<file path="src/rtl/ws2812_pkg.sv">
// Shared types and defaults for the WS2812 pixel serializer.
package ws2812_pkg;

  localparam int PHASE_W = 8;
  localparam int LATCH_W = 16;

  typedef enum logic [2:0] {
    IDLE  = 3'd0,
    LOAD  = 3'd1,
    HIGH  = 3'd2,
    LOW   = 3'd3,
    LATCH = 3'd4
  } state_t;

  typedef struct packed {
    logic [PHASE_W-1:0] t0h;
    logic [PHASE_W-1:0] t0l;
    logic [PHASE_W-1:0] t1h;
    logic [PHASE_W-1:0] t1l;
    logic [LATCH_W-1:0] rst;
  } timing_t;

  // Typical WS2812B timing at a 50 MHz clock (0.4/0.85 us, 0.8/0.45 us, 300 us latch).
  localparam timing_t TIMING_DEFAULT = '{
    t0h: 8'd20, t0l: 8'd42, t1h: 8'd40, t1l: 8'd22, rst: 16'd15000
  };

  // High-phase length for a data bit.
  function automatic logic [PHASE_W-1:0] high_len(input timing_t t, input logic b);
    return b ? t.t1h : t.t0h;
  endfunction

  // Low-phase length for a data bit.
  function automatic logic [PHASE_W-1:0] low_len(input timing_t t, input logic b);
    return b ? t.t1l : t.t0l;
  endfunction

endpackage

</file>
<file path="src/rtl/ws2812_phase_timer.sv">
// Loadable down-counter. A load of N runs for max(N,1) cycles; last_cycle
// is high in the final one and stays high while the counter is parked at 0.
module ws2812_phase_timer #(
  parameter int W = 8
) (
  input  logic         clk,
  input  logic         rst,
  input  logic         load,
  input  logic [W-1:0] count,
  output logic         last_cycle
);

  logic [W-1:0] cnt_q;

  // Load count-1 (a zero count behaves as one), otherwise count down to 0.
  always_ff @(posedge clk or posedge rst) begin
    if (rst) begin
      cnt_q <= '0;
    end else if (load) begin
      cnt_q <= (count == '0) ? '0 : count - W'(1);
    end else if (cnt_q != '0) begin
      cnt_q <= cnt_q - W'(1);
    end
  end

  assign last_cycle = (cnt_q == '0);

endmodule

</file>
<file path="src/rtl/ws2812_pixel_serializer.sv">
// Serializes pixel words MSB first onto a WS2812 line, with a one-word
// holding register for gapless pixels and a latch interval at frame end.
//
// Handshake: a word transfers on a rising clk_in edge where pix_valid_in and
// pix_ready_out are both high; pix_ready_out is high exactly when the holding
// register is empty and does not depend on pix_valid_in.
module ws2812_pixel_serializer
  import ws2812_pkg::*;
#(
  parameter int DATA_W = 24
) (
  input  logic              clk_in,
  input  logic              rst_in,
  input  logic [7:0]        t0h_cnt_in,
  input  logic [7:0]        t0l_cnt_in,
  input  logic [7:0]        t1h_cnt_in,
  input  logic [7:0]        t1l_cnt_in,
  input  logic [15:0]       rst_cnt_in,
  input  logic              pix_valid_in,
  input  logic [DATA_W-1:0] pix_data_in,
  input  logic              pix_last_in,
  output logic              pix_ready_out,
  output logic              busy_out,
  output logic              done_out,
  output logic              underrun_out,
  output logic              ws2812_data_out,
  output state_t            dbg_state
);

  localparam int IDX_W = $clog2(DATA_W);
  localparam logic [IDX_W-1:0] IDX_TOP = IDX_W'(DATA_W - 1);

  state_t              state_q, state_n;
  timing_t             cfg_in, cfg_q;
  logic                hold_vld_q, hold_last_q;
  logic [DATA_W-1:0]   hold_data_q, shift_q;
  logic [IDX_W-1:0]    idx_q;
  logic                word_last_q, line_q;
  logic                accept, hold_free, snap, load_shift_hold, shift_adv;
  logic                load_phase, load_latch, phase_last, latch_last;
  logic [PHASE_W-1:0]  phase_val;
  logic                done_p, underrun_p;

  assign cfg_in = '{t0h: t0h_cnt_in, t0l: t0l_cnt_in, t1h: t1h_cnt_in,
                    t1l: t1l_cnt_in, rst: rst_cnt_in};
  assign accept = pix_valid_in && !hold_vld_q;

  // State register.
  always_ff @(posedge clk_in or posedge rst_in) begin
    if (rst_in) state_q <= IDLE;
    else        state_q <= state_n;
  end

  // Next state and datapath control; the current bit is always shift_q's MSB.
  always_comb begin
    state_n         = state_q;
    snap            = 1'b0;
    load_shift_hold = 1'b0;
    shift_adv       = 1'b0;
    hold_free       = 1'b0;
    load_phase      = 1'b0;
    phase_val       = '0;
    load_latch      = 1'b0;
    done_p          = 1'b0;
    underrun_p      = 1'b0;
    case (state_q)
      IDLE: begin
        if (hold_vld_q) begin
          state_n = LOAD;
          snap    = 1'b1;
        end
      end
      LOAD: begin
        state_n         = HIGH;
        load_shift_hold = 1'b1;
        hold_free       = 1'b1;
        load_phase      = 1'b1;
        phase_val       = high_len(cfg_q, hold_data_q[DATA_W-1]);
      end
      HIGH: begin
        if (phase_last) begin
          state_n    = LOW;
          load_phase = 1'b1;
          phase_val  = low_len(cfg_q, shift_q[DATA_W-1]);
        end
      end
      LOW: begin
        if (phase_last) begin
          if (idx_q != '0) begin
            state_n    = HIGH;
            shift_adv  = 1'b1;
            load_phase = 1'b1;
            phase_val  = high_len(cfg_q, shift_q[DATA_W-2]);
          end else if (word_last_q) begin
            state_n    = LATCH;
            load_latch = 1'b1;
          end else if (hold_vld_q) begin
            // Gapless: next pixel goes straight from holding register to HIGH.
            state_n         = HIGH;
            load_shift_hold = 1'b1;
            hold_free       = 1'b1;
            load_phase      = 1'b1;
            phase_val       = high_len(cfg_q, hold_data_q[DATA_W-1]);
          end else begin
            state_n    = LATCH;
            load_latch = 1'b1;
            underrun_p = 1'b1;
          end
        end
      end
      LATCH: begin
        if (latch_last) begin
          state_n = IDLE;
          done_p  = 1'b1;
        end
      end
      default: state_n = IDLE;
    endcase
  end

  // Holding register, shift register, config snapshot and registered line.
  always_ff @(posedge clk_in or posedge rst_in) begin
    if (rst_in) begin
      hold_vld_q  <= 1'b0;
      hold_last_q <= 1'b0;
      hold_data_q <= '0;
      shift_q     <= '0;
      idx_q       <= '0;
      word_last_q <= 1'b0;
      cfg_q       <= TIMING_DEFAULT;
      line_q      <= 1'b0;
    end else begin
      line_q <= (state_n == HIGH);
      if (snap) cfg_q <= cfg_in;
      if (accept) begin
        hold_vld_q  <= 1'b1;
        hold_data_q <= pix_data_in;
        hold_last_q <= pix_last_in;
      end else if (hold_free) begin
        hold_vld_q <= 1'b0;
      end
      if (load_shift_hold) begin
        shift_q     <= hold_data_q;
        idx_q       <= IDX_TOP;
        word_last_q <= hold_last_q;
      end else if (shift_adv) begin
        shift_q <= {shift_q[DATA_W-2:0], 1'b0};
        idx_q   <= idx_q - IDX_W'(1);
      end
    end
  end

  ws2812_phase_timer #(.W(PHASE_W)) u_phase_timer (
    .clk        (clk_in),
    .rst        (rst_in),
    .load       (load_phase),
    .count      (phase_val),
    .last_cycle (phase_last)
  );

  ws2812_phase_timer #(.W(LATCH_W)) u_latch_timer (
    .clk        (clk_in),
    .rst        (rst_in),
    .load       (load_latch),
    .count      (cfg_q.rst),
    .last_cycle (latch_last)
  );

  assign pix_ready_out   = !hold_vld_q;
  assign busy_out        = (state_q != IDLE);
  assign done_out        = done_p;
  assign underrun_out    = underrun_p;
  assign ws2812_data_out = line_q;
  assign dbg_state       = state_q;

endmodule

</file>
<file path="config.mk">
export PLATFORM = asap7
export DESIGN_NAME = ws2812_pixel_serializer
export DESIGN_NICKNAME = d
export VERILOG_FILES = /design/src/rtl/ws2812_pkg.sv /design/src/rtl/ws2812_phase_timer.sv /design/src/rtl/ws2812_pixel_serializer.sv
export SDC_FILE = /design/constraint.sdc
export NUM_CORES = 1
export LEC_CHECK = 0
export BUFFER_PORTS_ARGS = -buffer_cell BUFx3_ASAP7_75t_R
export CORE_MARGIN = 1.2
export CORE_UTILIZATION = 54
export CORNER = TC
export DETAILED_ROUTE_END_ITERATION = 16
export PLACE_DENSITY = 0.78
export SLEW_MARGIN = 30
export SYNTH_ARGS = -nofsm -noshare
export SYNTH_HDL_FRONTEND = slang
export SYNTH_HIERARCHICAL = 1
export SYNTH_MINIMUM_KEEP_SIZE = 0
export SYNTH_SLANG_ARGS = --single-unit
export TNS_END_PERCENT = 20
</file>
<file path="constraint.sdc">
# times in ps, capacitances in fF
create_clock -name clk_in -period 530 [get_ports clk_in]
set_input_delay 79.5 -clock clk_in [delete_from_list [all_inputs] [get_ports clk_in]]
set_output_delay 79.5 -clock clk_in [all_outputs]
set_load 1 [all_outputs]
</file>
==> results of run 1 <==
cell families (layout without fill, tap and decap cells):
kind of cell / after synthesis / count (layout) / synth area share [%]
other: 3 / 132 / 0.122
DFF: 132 / 132 / 46.7
AOI/OAI and AO/OA: 245 / 245 / 25.1
buffers and inverters: 104 / 181 / 6.70
xor gates and xnor gates: 26 / 26 / 3.89
and+or+nand+nor: 197 / 197 / 17.5
final timing paths:
kind	startpoint	endpoint	slack, ps	cells past startpoint
min reg2reg	hold_data_q[17]	shift_q[17]	53	1
max reg2reg	u_phase_timer/cnt_q[0]	u_phase_timer/cnt_q[4]	69	9
min in group clk_in	pix_data_in[14]	hold_data_q[14]	15	2
max in group asynchronous	rst_in	cfg_q[29]	411	4
min	rst_in	cfg_q[0]	7	2
max	u_phase_timer/cnt_q[0]	underrun_out	16	6
report_power, final:
group / internal [mW] / switching [mW] / leakage (nW)
Clock: 0.171 / 0.116 / 6.94
Sequential: 0.294 / 0.0394 / 24.1
Combinational: 0.0961 / 0.0761 / 65.1
final cells by class:
cell class                      instances  area (sq um)
Clock inverter                          7         0.554
Clock buffer                           24          4.34
Tap cell                              102          2.97
Timing Repair Buffer                   94          8.78
Inverter                               56          2.68
Sequential cell                       132          50.0
Multi-Input combinational cell        468          49.8
Fill cell                             988          68.4
Tie cell                              132          5.77
worst register-to-register path, stage delays in order, from the launching register on:
cell         delay, ps
DFFASRHQNx1         74
AND4x1              62
AND4x1              60
AND4x2              54
AND2x2              37
AO222x2             41
OR4x1               45
XOR2x2              36
OA22x2              28
NOR2x2               9
cells in the mapped netlist, types with 9 or more instances:
library cell | instances | area (sq um)
NOR2x1 | 31 | 2.71
AOI21x1 | 9 | 1.05
DFFASRHQNx1 | 132 | 50.0
AND2x2 | 38 | 3.32
NAND2x1 | 56 | 4.90
OA21x2 | 79 | 8.06
INVx1 | 51 | 2.23
BUFx2 | 37 | 2.70
OAI21x1 | 36 | 4.20
AND4x1 | 12 | 1.22
AO221x1 | 17 | 2.48
AO21x1 | 71 | 6.21
XNOR2x2 | 21 | 3.37
AND3x1 | 18 | 1.57
routing by layer:
layer	routed length (um)	global-route usage (%)	share of wire, %
M2	720	21.4	38
M3	895	16.0	47
M4	180	2.56	9.5
M5	90	3.19	4.8
M6	0	0	0
M7	0	0	0
flip-flops by register name, indices dropped and copies added, names as in the netlist:
register and cells:
u_latch_timer/cnt_q 16, hold_data_q 24, hold_vld_q 1, ws2812_data_out 1, idx_q 5, hold_last_q 1
cfg_q 48, u_phase_timer/cnt_q 8, shift_q 24, dbg_state 3, word_last_q 1
==> key figures, run 1 <==
Placement
  – DP Area: 119 sq um
  – Dpl ws: 68.3 ps
  – Cells after DPL: 982
  – GP Congestion: 0.563
  – Port-buffer cells: 83
  – HPWL after DPL: 1340 um

Synthesis
  – Synth Warn #: 34
  – #FFs+latches synth: 132
  – Post-Syn Area: 107 sq um
  – Synth Flop Type: DFFASRHQNx1
  – Post-Synthesis Cells: 707
  – Async SR Flop Fraction: 100%
  – Post-synth cell types: 51
  – Seq/Total Area, Yosys: 46.7%
  – Post-synthesis area per instance: 0.152 sq um

Setup path
  – Most used cell, CP: AND4x1
  – Worst-path cell chain: AND4x1, AND4x1, AND4x2, BUFx4f, AND4x1, BUFx3
  – Worst endpoint required time: 451 ps
  – Slowest-stage cell, CP: DFFASRHQNx1
  – CP peak stage delay: 74 ps
  – Worst Path Buf+Inv: 2
  – WS Path Type: register to output port
  – CP arrival: 434 ps
  – Worst setup EP type: output port
  – Worst Setup Start Kind: register
  – Max Fanout on Critical Path: 28
  – CP delay by family, top: simple AND/OR/NAND/NOR gates

Floorplan
  – Die height: 16.5 um
  – Die ar.: 272 sq um
  – Rows: 51
  – Io pins: 84
  – Initial Utilization: 55.4%
  – Die width: 16.5 um
  – Core area: 193 sq um

STA
  – Worst Skew: 7.44 ps
  – Slew headroom: 49.9%
  – Worst Tran Pin Value: 160 ps
  – Final setup TNS: 0 ps
  – Final worst path period share: 96.9%
  – WHS: 6.88 ps
  – Final max-slew violation count: 0
  – Max Clk Rate: 1950 MHz
  – Final setup fails: 0
  – Unrepaired setup endpoints after global routing: false
  – Tmin final: 514 ps
  – Worst setup margin: 16.5 ps
  – Final hold violations: 0

Final layout
  – Most frequent cells in the layout: 132 x DFFASRHQNx1, 132 x TIEHIx1, 89 x BUFx3, 79 x OA21x2, 71 x AO21x1
  – Final nets: 977
  – Fin area: 125 sq um
  – Area growth syn-to-layout: 16.6%
  – Final Core Density: 64.6%
  – Antenna cells: 0
  – Finished Layout Cells: 1015
  – Share of cells above drive strength 1: 34.6%

Pwr
  – Leakage Power: 96.2 nW
  – Power Dens Cells: 6340 nW/um^2
  – Total power: 0.792 mW
  – Worst vdd ir: 0.00208 V

GRT
  – First-pass GRT wire length: 3080 um
  – Total gr overflow: 0
  – Vias in the first global route: 6452
  – Largest net degree at the start of global routing: 58
  – Gr usage total: 8.72%

Clock network
  – Clock Latency Late Sink: 85 ps
  – H-tree depth: 4
  – Max Root-Sink Buffers: 2
  – Clk root buf: BUFx4
  – CTS tree: built
  – TritonCTS Buffers: 17
  – Clock sinks: 132
  – Clk slew on worst S/H paths: 14 ps
  – Post_cts resized: 0
  – CTS Hold Buffers Added: 0
  – Setup Buffers After CTS: 0

Routing
  – Router iterations before antenna repair: 4
  – WL/cell: 1.86 um
  – Drt total wl: 1890 um
  – Number of vias per cell: 7.02
  – Vias: 7125
  – DRC: 0
  – Drt first-iter violations: 274
  – Post-route ant nets: 0

Run
  – Maxcap violations: 0

Run status
  – Status: completed

Min path
  – HP Class: input pin to asynchronous set/reset pin
Note: power is estimated with default switching activity, not from simulation.
==> run 2: changes to the inputs <==
SYNTH_HIERARCHICAL = unset   (was 1)
SYNTH_MINIMUM_KEEP_SIZE = unset   (was 0)
==> run 2 against run 1 <==
  * Flip-flop and latch count unchanged
  * Final cell count increased by 0.59%
  * Critical endpoint is now done_out
  * Largest power group unchanged
  * Utilization grew 1.4 points
  * Fmax is 18% higher
  * Register-to-register slack better by 54 ps
  * Largest cell class unchanged
==> key figures, run 2 <==
Run status
  – Status: completed

STA
  – Tmin final: 436 ps (-77.8 ps)
  – Worst Tran Pin Value: 233 ps (+72.8 ps)
  – Slew headroom: 27.2% (-23 points)
  – Final hold violations: 0 (unchanged)
  – Final max-slew violation count: 0 (unchanged)
  – WHS: 15.0 ps (+8.09 ps)
  – Worst Skew: 5.93 ps (-1.51 ps)
  – Max Clk Rate: 2290 MHz (+18%)
  – Final setup fails: 0 (unchanged)
  – Unrepaired setup endpoints after global routing: false
  – Final setup TNS: 0 ps (unchanged)
  – Final worst path period share: 82.2% (-15 points)

Synthesis
  – Post-synthesis area per instance: 0.148 sq um (-2.4%)
  – Synth Flop Type: DFFASRHQNx1
  – Post-synth cell types: 34 (-33%)
  – Post-Synthesis Cells: 705 (-0.28%)
  – Top cells by area, synth: DFFASRHQNx1 48%, OA21x2 10%, NAND2x1 8.9%
  – Top cells by count, synth: 132 x DFFASRHQNx1, 106 x NAND2x1, 102 x OA21x2, 61 x INVx1, 58 x AO21x1
  – Async SR Flop Fraction: 100% (unchanged)
  – Post-synth top area share: 48.0% (+1.3 points)
  – Post-Syn Area: 104 sq um (-2.7%)
  – Synth Warn #: 1 (-97%)
  – #FFs+latches synth: 132 (unchanged)
  – Cell accounting for the most synthesized area: DFFASRHQNx1
  – Seq/Total Area, Yosys: 48.0% (+1.3 points)
  – Count leader, synth: DFFASRHQNx1

Clock network
  – TritonCTS Buffers: 17 (unchanged)
  – Clk root buf: BUFx4
  – CTS tree: built
  – Post_cts resized: 0 (unchanged)
  – Setup Buffers After CTS: 0 (unchanged)
  – Clock sinks: 132 (unchanged)
  – Clock Latency Late Sink: 85 ps (about the same)
  – CTS Hold Buffers Added: 0 (unchanged)
  – H-tree depth: 4 (unchanged)
  – Max Root-Sink Buffers: 2 (unchanged)
  – Clk slew on worst S/H paths: 17 ps (+2 ps)

Setup path
  – Worst Path Buf+Inv: 1 (-1)
  – Most used cell, CP: AND5x1
  – Worst setup EP type: output port
  – CP arrival: 356 ps (-78 ps)
  – Worst endpoint required time: 451 ps (about the same)
  – WS Path Type: register to output port
  – Worst R2R Setup Slack: 122 ps (+54 ps)
  – Max Fanout on Critical Path: 5 (-82%)
  – Worst Setup Start Kind: register
  – CP delay by family, top: simple AND/OR/NAND/NOR gates
  – Worst-path cell chain: AND5x1, AND4x1, AND5x1, AND2x2, BUFx3
  – CP peak stage delay: 76 ps (+2 ps)
  – Worst setup startpoint: u_latch_timer.cnt_q[0]
  – Slowest-stage cell, CP: DFFASRHQNx1
  – RR Startpoint: hold_vld_q

Final layout
  – Area growth syn-to-layout: 18.2%
  – Area of the multi-input gates: 48.2 sq um (-3.1%)
  – Biggest register: cfg_q
  – Fin area: 123 sq um (-1.4%)
  – Antenna cells: 0 (unchanged)
  – Share of cells above drive strength 1: 35.0% (+0.35 points)
  – Most frequent cells in the layout: 132 x DFFASRHQNx1, 132 x TIEHIx1, 106 x NAND2x1, 102 x OA21x2, 92 x BUFx3
  – Largest regs: cfg_q: 48 flops, hold_data_q: 24 flops, shift_q: 24 flops
  – Max reg flops: 48 (unchanged)
  – Filler Cells Inserted: 941 (-4.8%)
  – Final nets: 984 (+0.72%)
  – Register area: 50.0 sq um (unchanged)

GRT
  – Largest net degree at the start of global routing: 70 (+21%)
  – First-pass GRT wire length: 3240 um (+5.1%)
  – Vias in the first global route: 6807 (+5.5%)
  – Total gr overflow: 0 (unchanged)
  – Gr usage total: 9.25% (+0.53 points)

Pwr
  – Seq pwr share: 41.9% (-0.2 points)
  – Worst vdd ir: 0.00229 V (+10%)
  – Switching power: 0.247 mW (+6.8%)
  – Combinational Power Share: 22.1% (+0.4 points)
  – Power Dens Cells: 6560 nW/um^2 (+3.5%)
  – Leakage Power: 93.5 nW (-2.8%)
  – Clock network fraction of total power: 36.0% (-0.2 points)
  – Sw Share: 30.6% (+1.4 points)
  – Internal power: 0.561 mW (about the same)
  – Total power: 0.808 mW (+2.1%)

Min path
  – HP Class: input pin to register
  – Hold path startpoint: pix_data_in[11]

Placement
  – HPWL after DPL: 1420 um (+5.2%)
  – Port-buffer cells: 83 (unchanged)
  – GP Congestion: 0.574 (+2.0%)
  – DP Area: 118 sq um (-1.2%)

Routing
  – Router iterations before antenna repair: 4 (unchanged)
  – Vias: 7158 (+0.46%)
  – Post-route ant nets: 0 (unchanged)
  – WL/cell: 1.94 um (+4.2%)
  – Number of vias per cell: 7.01 (-0.13%)
  – Drt total wl: 1980 um (+4.8%)
  – Drt first-iter violations: 189 (-31%)
  – DRC: 0 (unchanged)

Floorplan
  – Die ar.: 265 sq um (-2.3%)
  – Die width: 16.3 um (-1.2%)
  – Io pins: 84 (unchanged)
  – Rows: 50 (-2.0%)
  – Core area: 187 sq um (-3.5%)
  – Initial Utilization: 55.8% (+0.44 points)
  – Die height: 16.3 um (-1.2%)

Run
  – Maxcap violations: 0 (unchanged)
==> run 2: cell count changes in the layout (fill, tap and decap cells not counted), sizes merged, moves of 13 or more <==
cell,before,now
OA211,4,29
AND2,40,22
OA21,79,102
AO21,72,59
AO221,23,6
NAND2,58,106
OAI21,36,4
NOR2,34,19
==> run 2: final cells by class <==
| cell class | instances | area share, % |
|---|---|---|
| Clock buffer | 19 | 3.07 |
| Clock inverter | 13 | 1.14 |
| Inverter | 63 | 2.30 |
| Multi-Input combinational cell | 469 | 39.2 |
| Sequential cell | 132 | 40.6 |
| Tap cell | 100 | 2.37 |
| Tie cell | 132 | 4.69 |
| Timing Repair Buffer | 93 | 6.65 |
==> run 2: worst paths after layout <==
check	to	cells past startpoint
hold reg to reg	shift_q[0]	1
setup reg to reg	shift_q[10]	7
min in group asynchronous	hold_data_q[18]	2
hold / removal	hold_data_q[11]	2
max in group asynchronous	shift_q[9]	3
setup / recovery	done_out	5
==> run 2: per-stage QoR <==
step	setup WS, ps	utilization, %	instances
after floorplan	174	-	836
after global placement	141	63.2	989
after detailed placement	136	63.2	989
after CTS	93.3	66.0	1021
after global routing	83.0	66.0	1021
final	94.3	66.0	1021
==> run 2: cell families after synthesis <==
logic type	share of synthesized area, %
compound gates	23.1
buf+inv	5.65
simple gates	18.6
flops	48.0
xor+xnor	4.62
other cells	0.0420
==> run 2: per-layer routing <==
metal  wire (um)  global-route usage (%)  vias up
M6             0                       0        0
M1             -                       -     2685
M2           700                    20.0     4005
M4           185                    3.35       75
M5            68                    2.42        0
M3          1020                    19.4      393
M7             0                       0        -
==> run 2: power groups by stage <==
stage | Sequential, mW | Combinational, mW | Clock [mW]
floorplan | 0.333 | 0.157 | 0
global placement | 0.343 | 0.175 | 0
detailed placement | 0.345 | 0.177 | 0
CTS | 0.339 | 0.178 | 0.293
global route | 0.342 | 0.187 | 0.301
finish | 0.339 | 0.178 | 0.291
==> run 2: worst register-to-register path, stage by stage, from the launching register on <==
cell and delay (ps):
DFFASRHQNx1 81, INVx1 18, BUFx3 36, AND3x1 34
AO21x2 40, INVx1 75, OA211x2 91, AO21x1 24
==> run 3: changes to the inputs <==
CORE_UTILIZATION = 60   (was 54)
PLACE_DENSITY = 0.82   (was 0.78)
clock period = 420 ps   (was 530 ps; I/O delays follow)
==> run 3 against run 2 <==
  * Clock skew fell by 0.37 ps
  * Clock power up 25%
  * Critical path depth stayed put
  * Clock-buffer cell count is 2 lower
  * Critical path type unchanged
  * Critical endpoint unchanged
  * Largest power group unchanged
  * Highest routed layer unchanged
==> key figures, run 3 (same netlist as run 2, synthesis figures left out) <==
Routing
  – M2 wire length: 700 um (unchanged)
  – Drt first-iter violations: 200 (+5.8%)
  – Top Metal Used: M5
  – Drt total wl: 2020 um (+2.0%)
  – M4 WL: 228 um (+23%)
  – DRC: 0 (unchanged)
  – Post-route ant nets: 0 (unchanged)
  – Router iterations before antenna repair: 4 (unchanged)
  – WL/cell: 1.82 um (-5.8%)
  – Vias: 7601 (+6.2%)
  – Number of vias per cell: 6.88 (-1.9%)
  – M3 wire length: 1020 um (-0.59%)

Min path
  – HP Class: input pin to asynchronous set/reset pin

Pwr
  – Power Dens Cells: 7930 nW/um^2 (+21%)
  – Worst vdd ir: 0.00284 V (+24%)
  – Leakage Power: 102 nW (+8.7%)

Setup path
  – Worst setup EP type: output port
  – Worst R2R Setup Slack: 20 ps (-102 ps)
  – Worst Setup Start Kind: register
  – Max Fanout on Critical Path: 5 (unchanged)
  – Worst setup startpoint: u_latch_timer.cnt_q[1]
  – Most used cell, CP: AND5x1
  – Worst Path Buf+Inv: 1 (unchanged)
  – RR Startpoint: u_phase_timer.cnt_q[0]
  – Slowest-stage cell, CP: DFFASRHQNx1
  – CP arrival: 345 ps (-12 ps)
  – Worst-path cell chain: AND5x1, AND4x2, AND5x1, AND2x2, BUFx3
  – CP peak stage delay: 68 ps (-8 ps)
  – Worst endpoint required time: 357 ps (-94 ps)
  – CP delay by family, top: simple AND/OR/NAND/NOR gates
  – WS Path Type: register to output port

GRT
  – First-pass GRT wire length: 3280 um (+1.2%)
  – Gr usage total: 10.2% (+0.97 points)
  – Vias in the first global route: 6973 (+2.4%)
  – Largest net degree at the start of global routing: 85 (+21%)
  – Total gr overflow: 0 (unchanged)

Placement
  – Port-buffer cells: 83 (unchanged)
  – GP Congestion: 0.565 (-1.7%)
  – DP Area: 118 sq um (+0.42%)
  – HPWL after DPL: 1360 um (-4.2%)

Floorplan
  – Core area: 170 sq um (-8.9%)
  – Die ar.: 243 sq um (-8.6%)
  – Initial Utilization: 61.3% (+5.4 points)
  – Die width: 15.6 um (-4.4%)
  – Io pins: 84 (unchanged)
  – Die height: 15.6 um (-4.4%)
  – Rows: 48 (-4.0%)

Final layout
  – Largest regs: cfg_q: 48 flops, hold_data_q: 24 flops, shift_q: 24 flops
  – Share of cells above drive strength 1: 40.7% (+5.8 points)
  – Most frequent cells in the layout: 132 x DFFASRHQNx1, 132 x TIEHIx1, 106 x NAND2x1, 103 x BUFx3, 102 x OA21x2
  – Biggest register: cfg_q
  – Final nets: 1072 (+8.9%)
  – Filler Cells Inserted: 778 (-17%)
  – Fin area: 131 sq um (+6.0%)
  – Area growth syn-to-layout: 25.3%
  – Max reg flops: 48 (unchanged)
  – Antenna cells: 0 (unchanged)

STA
  – Final worst path period share: 97.1%
  – Final setup TNS: 0 ps (unchanged)
  – Final max-slew violation count: 0 (unchanged)
  – Tmin final: 408 ps
  – Unrepaired setup endpoints after global routing: false
  – Final hold violations: 0 (unchanged)
  – Worst Skew: 5.55 ps (-0.374 ps)
  – Slew headroom: 50.6% (+23 points)
  – Final setup fails: 0 (unchanged)
  – Max Clk Rate: 2450 MHz
  – Worst Tran Pin Value: 158 ps (-75.1 ps)

Run
  – Maxcap violations: 0 (unchanged)

Clock network
  – CTS tree: built
  – Clock sinks: 132 (unchanged)
  – H-tree depth: 4 (unchanged)
  – Clk slew on worst S/H paths: 17 ps (about the same)
  – Max Root-Sink Buffers: 2 (unchanged)
  – TritonCTS Buffers: 17 (unchanged)
  – Clock Latency Late Sink: 85 ps (about the same)
  – Clk root buf: BUFx4

Run status
  – Status: completed
run 3: per-stage QoR:
stage	hold slack, ps	power (mW)	cells	worst slack, ps	util, %
after floorplan	56.8	0.618	836	63.6	-
after global placement	58.7	0.656	992	44.9	69.7
after detailed placement	59.9	0.660	992	36.0	69.7
after CTS	12.8	1.03	1098	2.83	76.1
after global routing	9.77	1.06	1105	1.97	76.8
final	14.2	1.04	1105	12.4	76.8
run 3: area by class of cell:
class	count	area [sq um]	share of cell area, %
multi-input combinational	469	48.3	37.0
inverter	63	2.83	2.17
tap	96	2.80	2.14
tie	132	5.77	4.42
timing repair buffer	181	15.4	11.8
clock inverter	15	2.16	1.65
clock buffer	17	3.37	2.58
sequential	132	50.0	38.3
run 3: worst reg2reg max path: cells and delay by family (launching register included):
kind | cells | stage delay [ps]
DFF | 1 | 79
AOI/OAI and AO/OA | 3 | 121
and+or+nand+nor | 4 | 192
run 3: final timing paths:
path	end	cells after the start
min in group clk_in	hold_data_q[11]	3
hold reg to reg	shift_q[0]	1
max in group asynchronous	hold_last_q	7
setup / recovery	done_out	5
setup reg to reg	u_phase_timer.cnt_q[7]	7
hold / removal	hold_data_q[11]	4
run 3: routing by layer:
metal	up-vias	track usage (%)
M7	-	0
M6	0	0
M5	0	3.31
M4	78	3.06
M3	578	20.4
M2	4084	23.4
M1	2861	-
run 3: power by group:
part	internal, mW	switching, mW	leakage (nW)
Clock	0.188	0.176	6.91
Sequential	0.374	0.0507	24.2
Combinational	0.145	0.102	70.6
run 3: repair_timing:
item | 4_1_cts | 5_1_grt
gates cloned | 0 | 0
endpoints found under the hold margin | 73 | 12
hold buffers | 73 | 2
setup buffers | 1 | 3
endpoints found under the setup margin | 1 | 1
resized for setup | 0 | 1
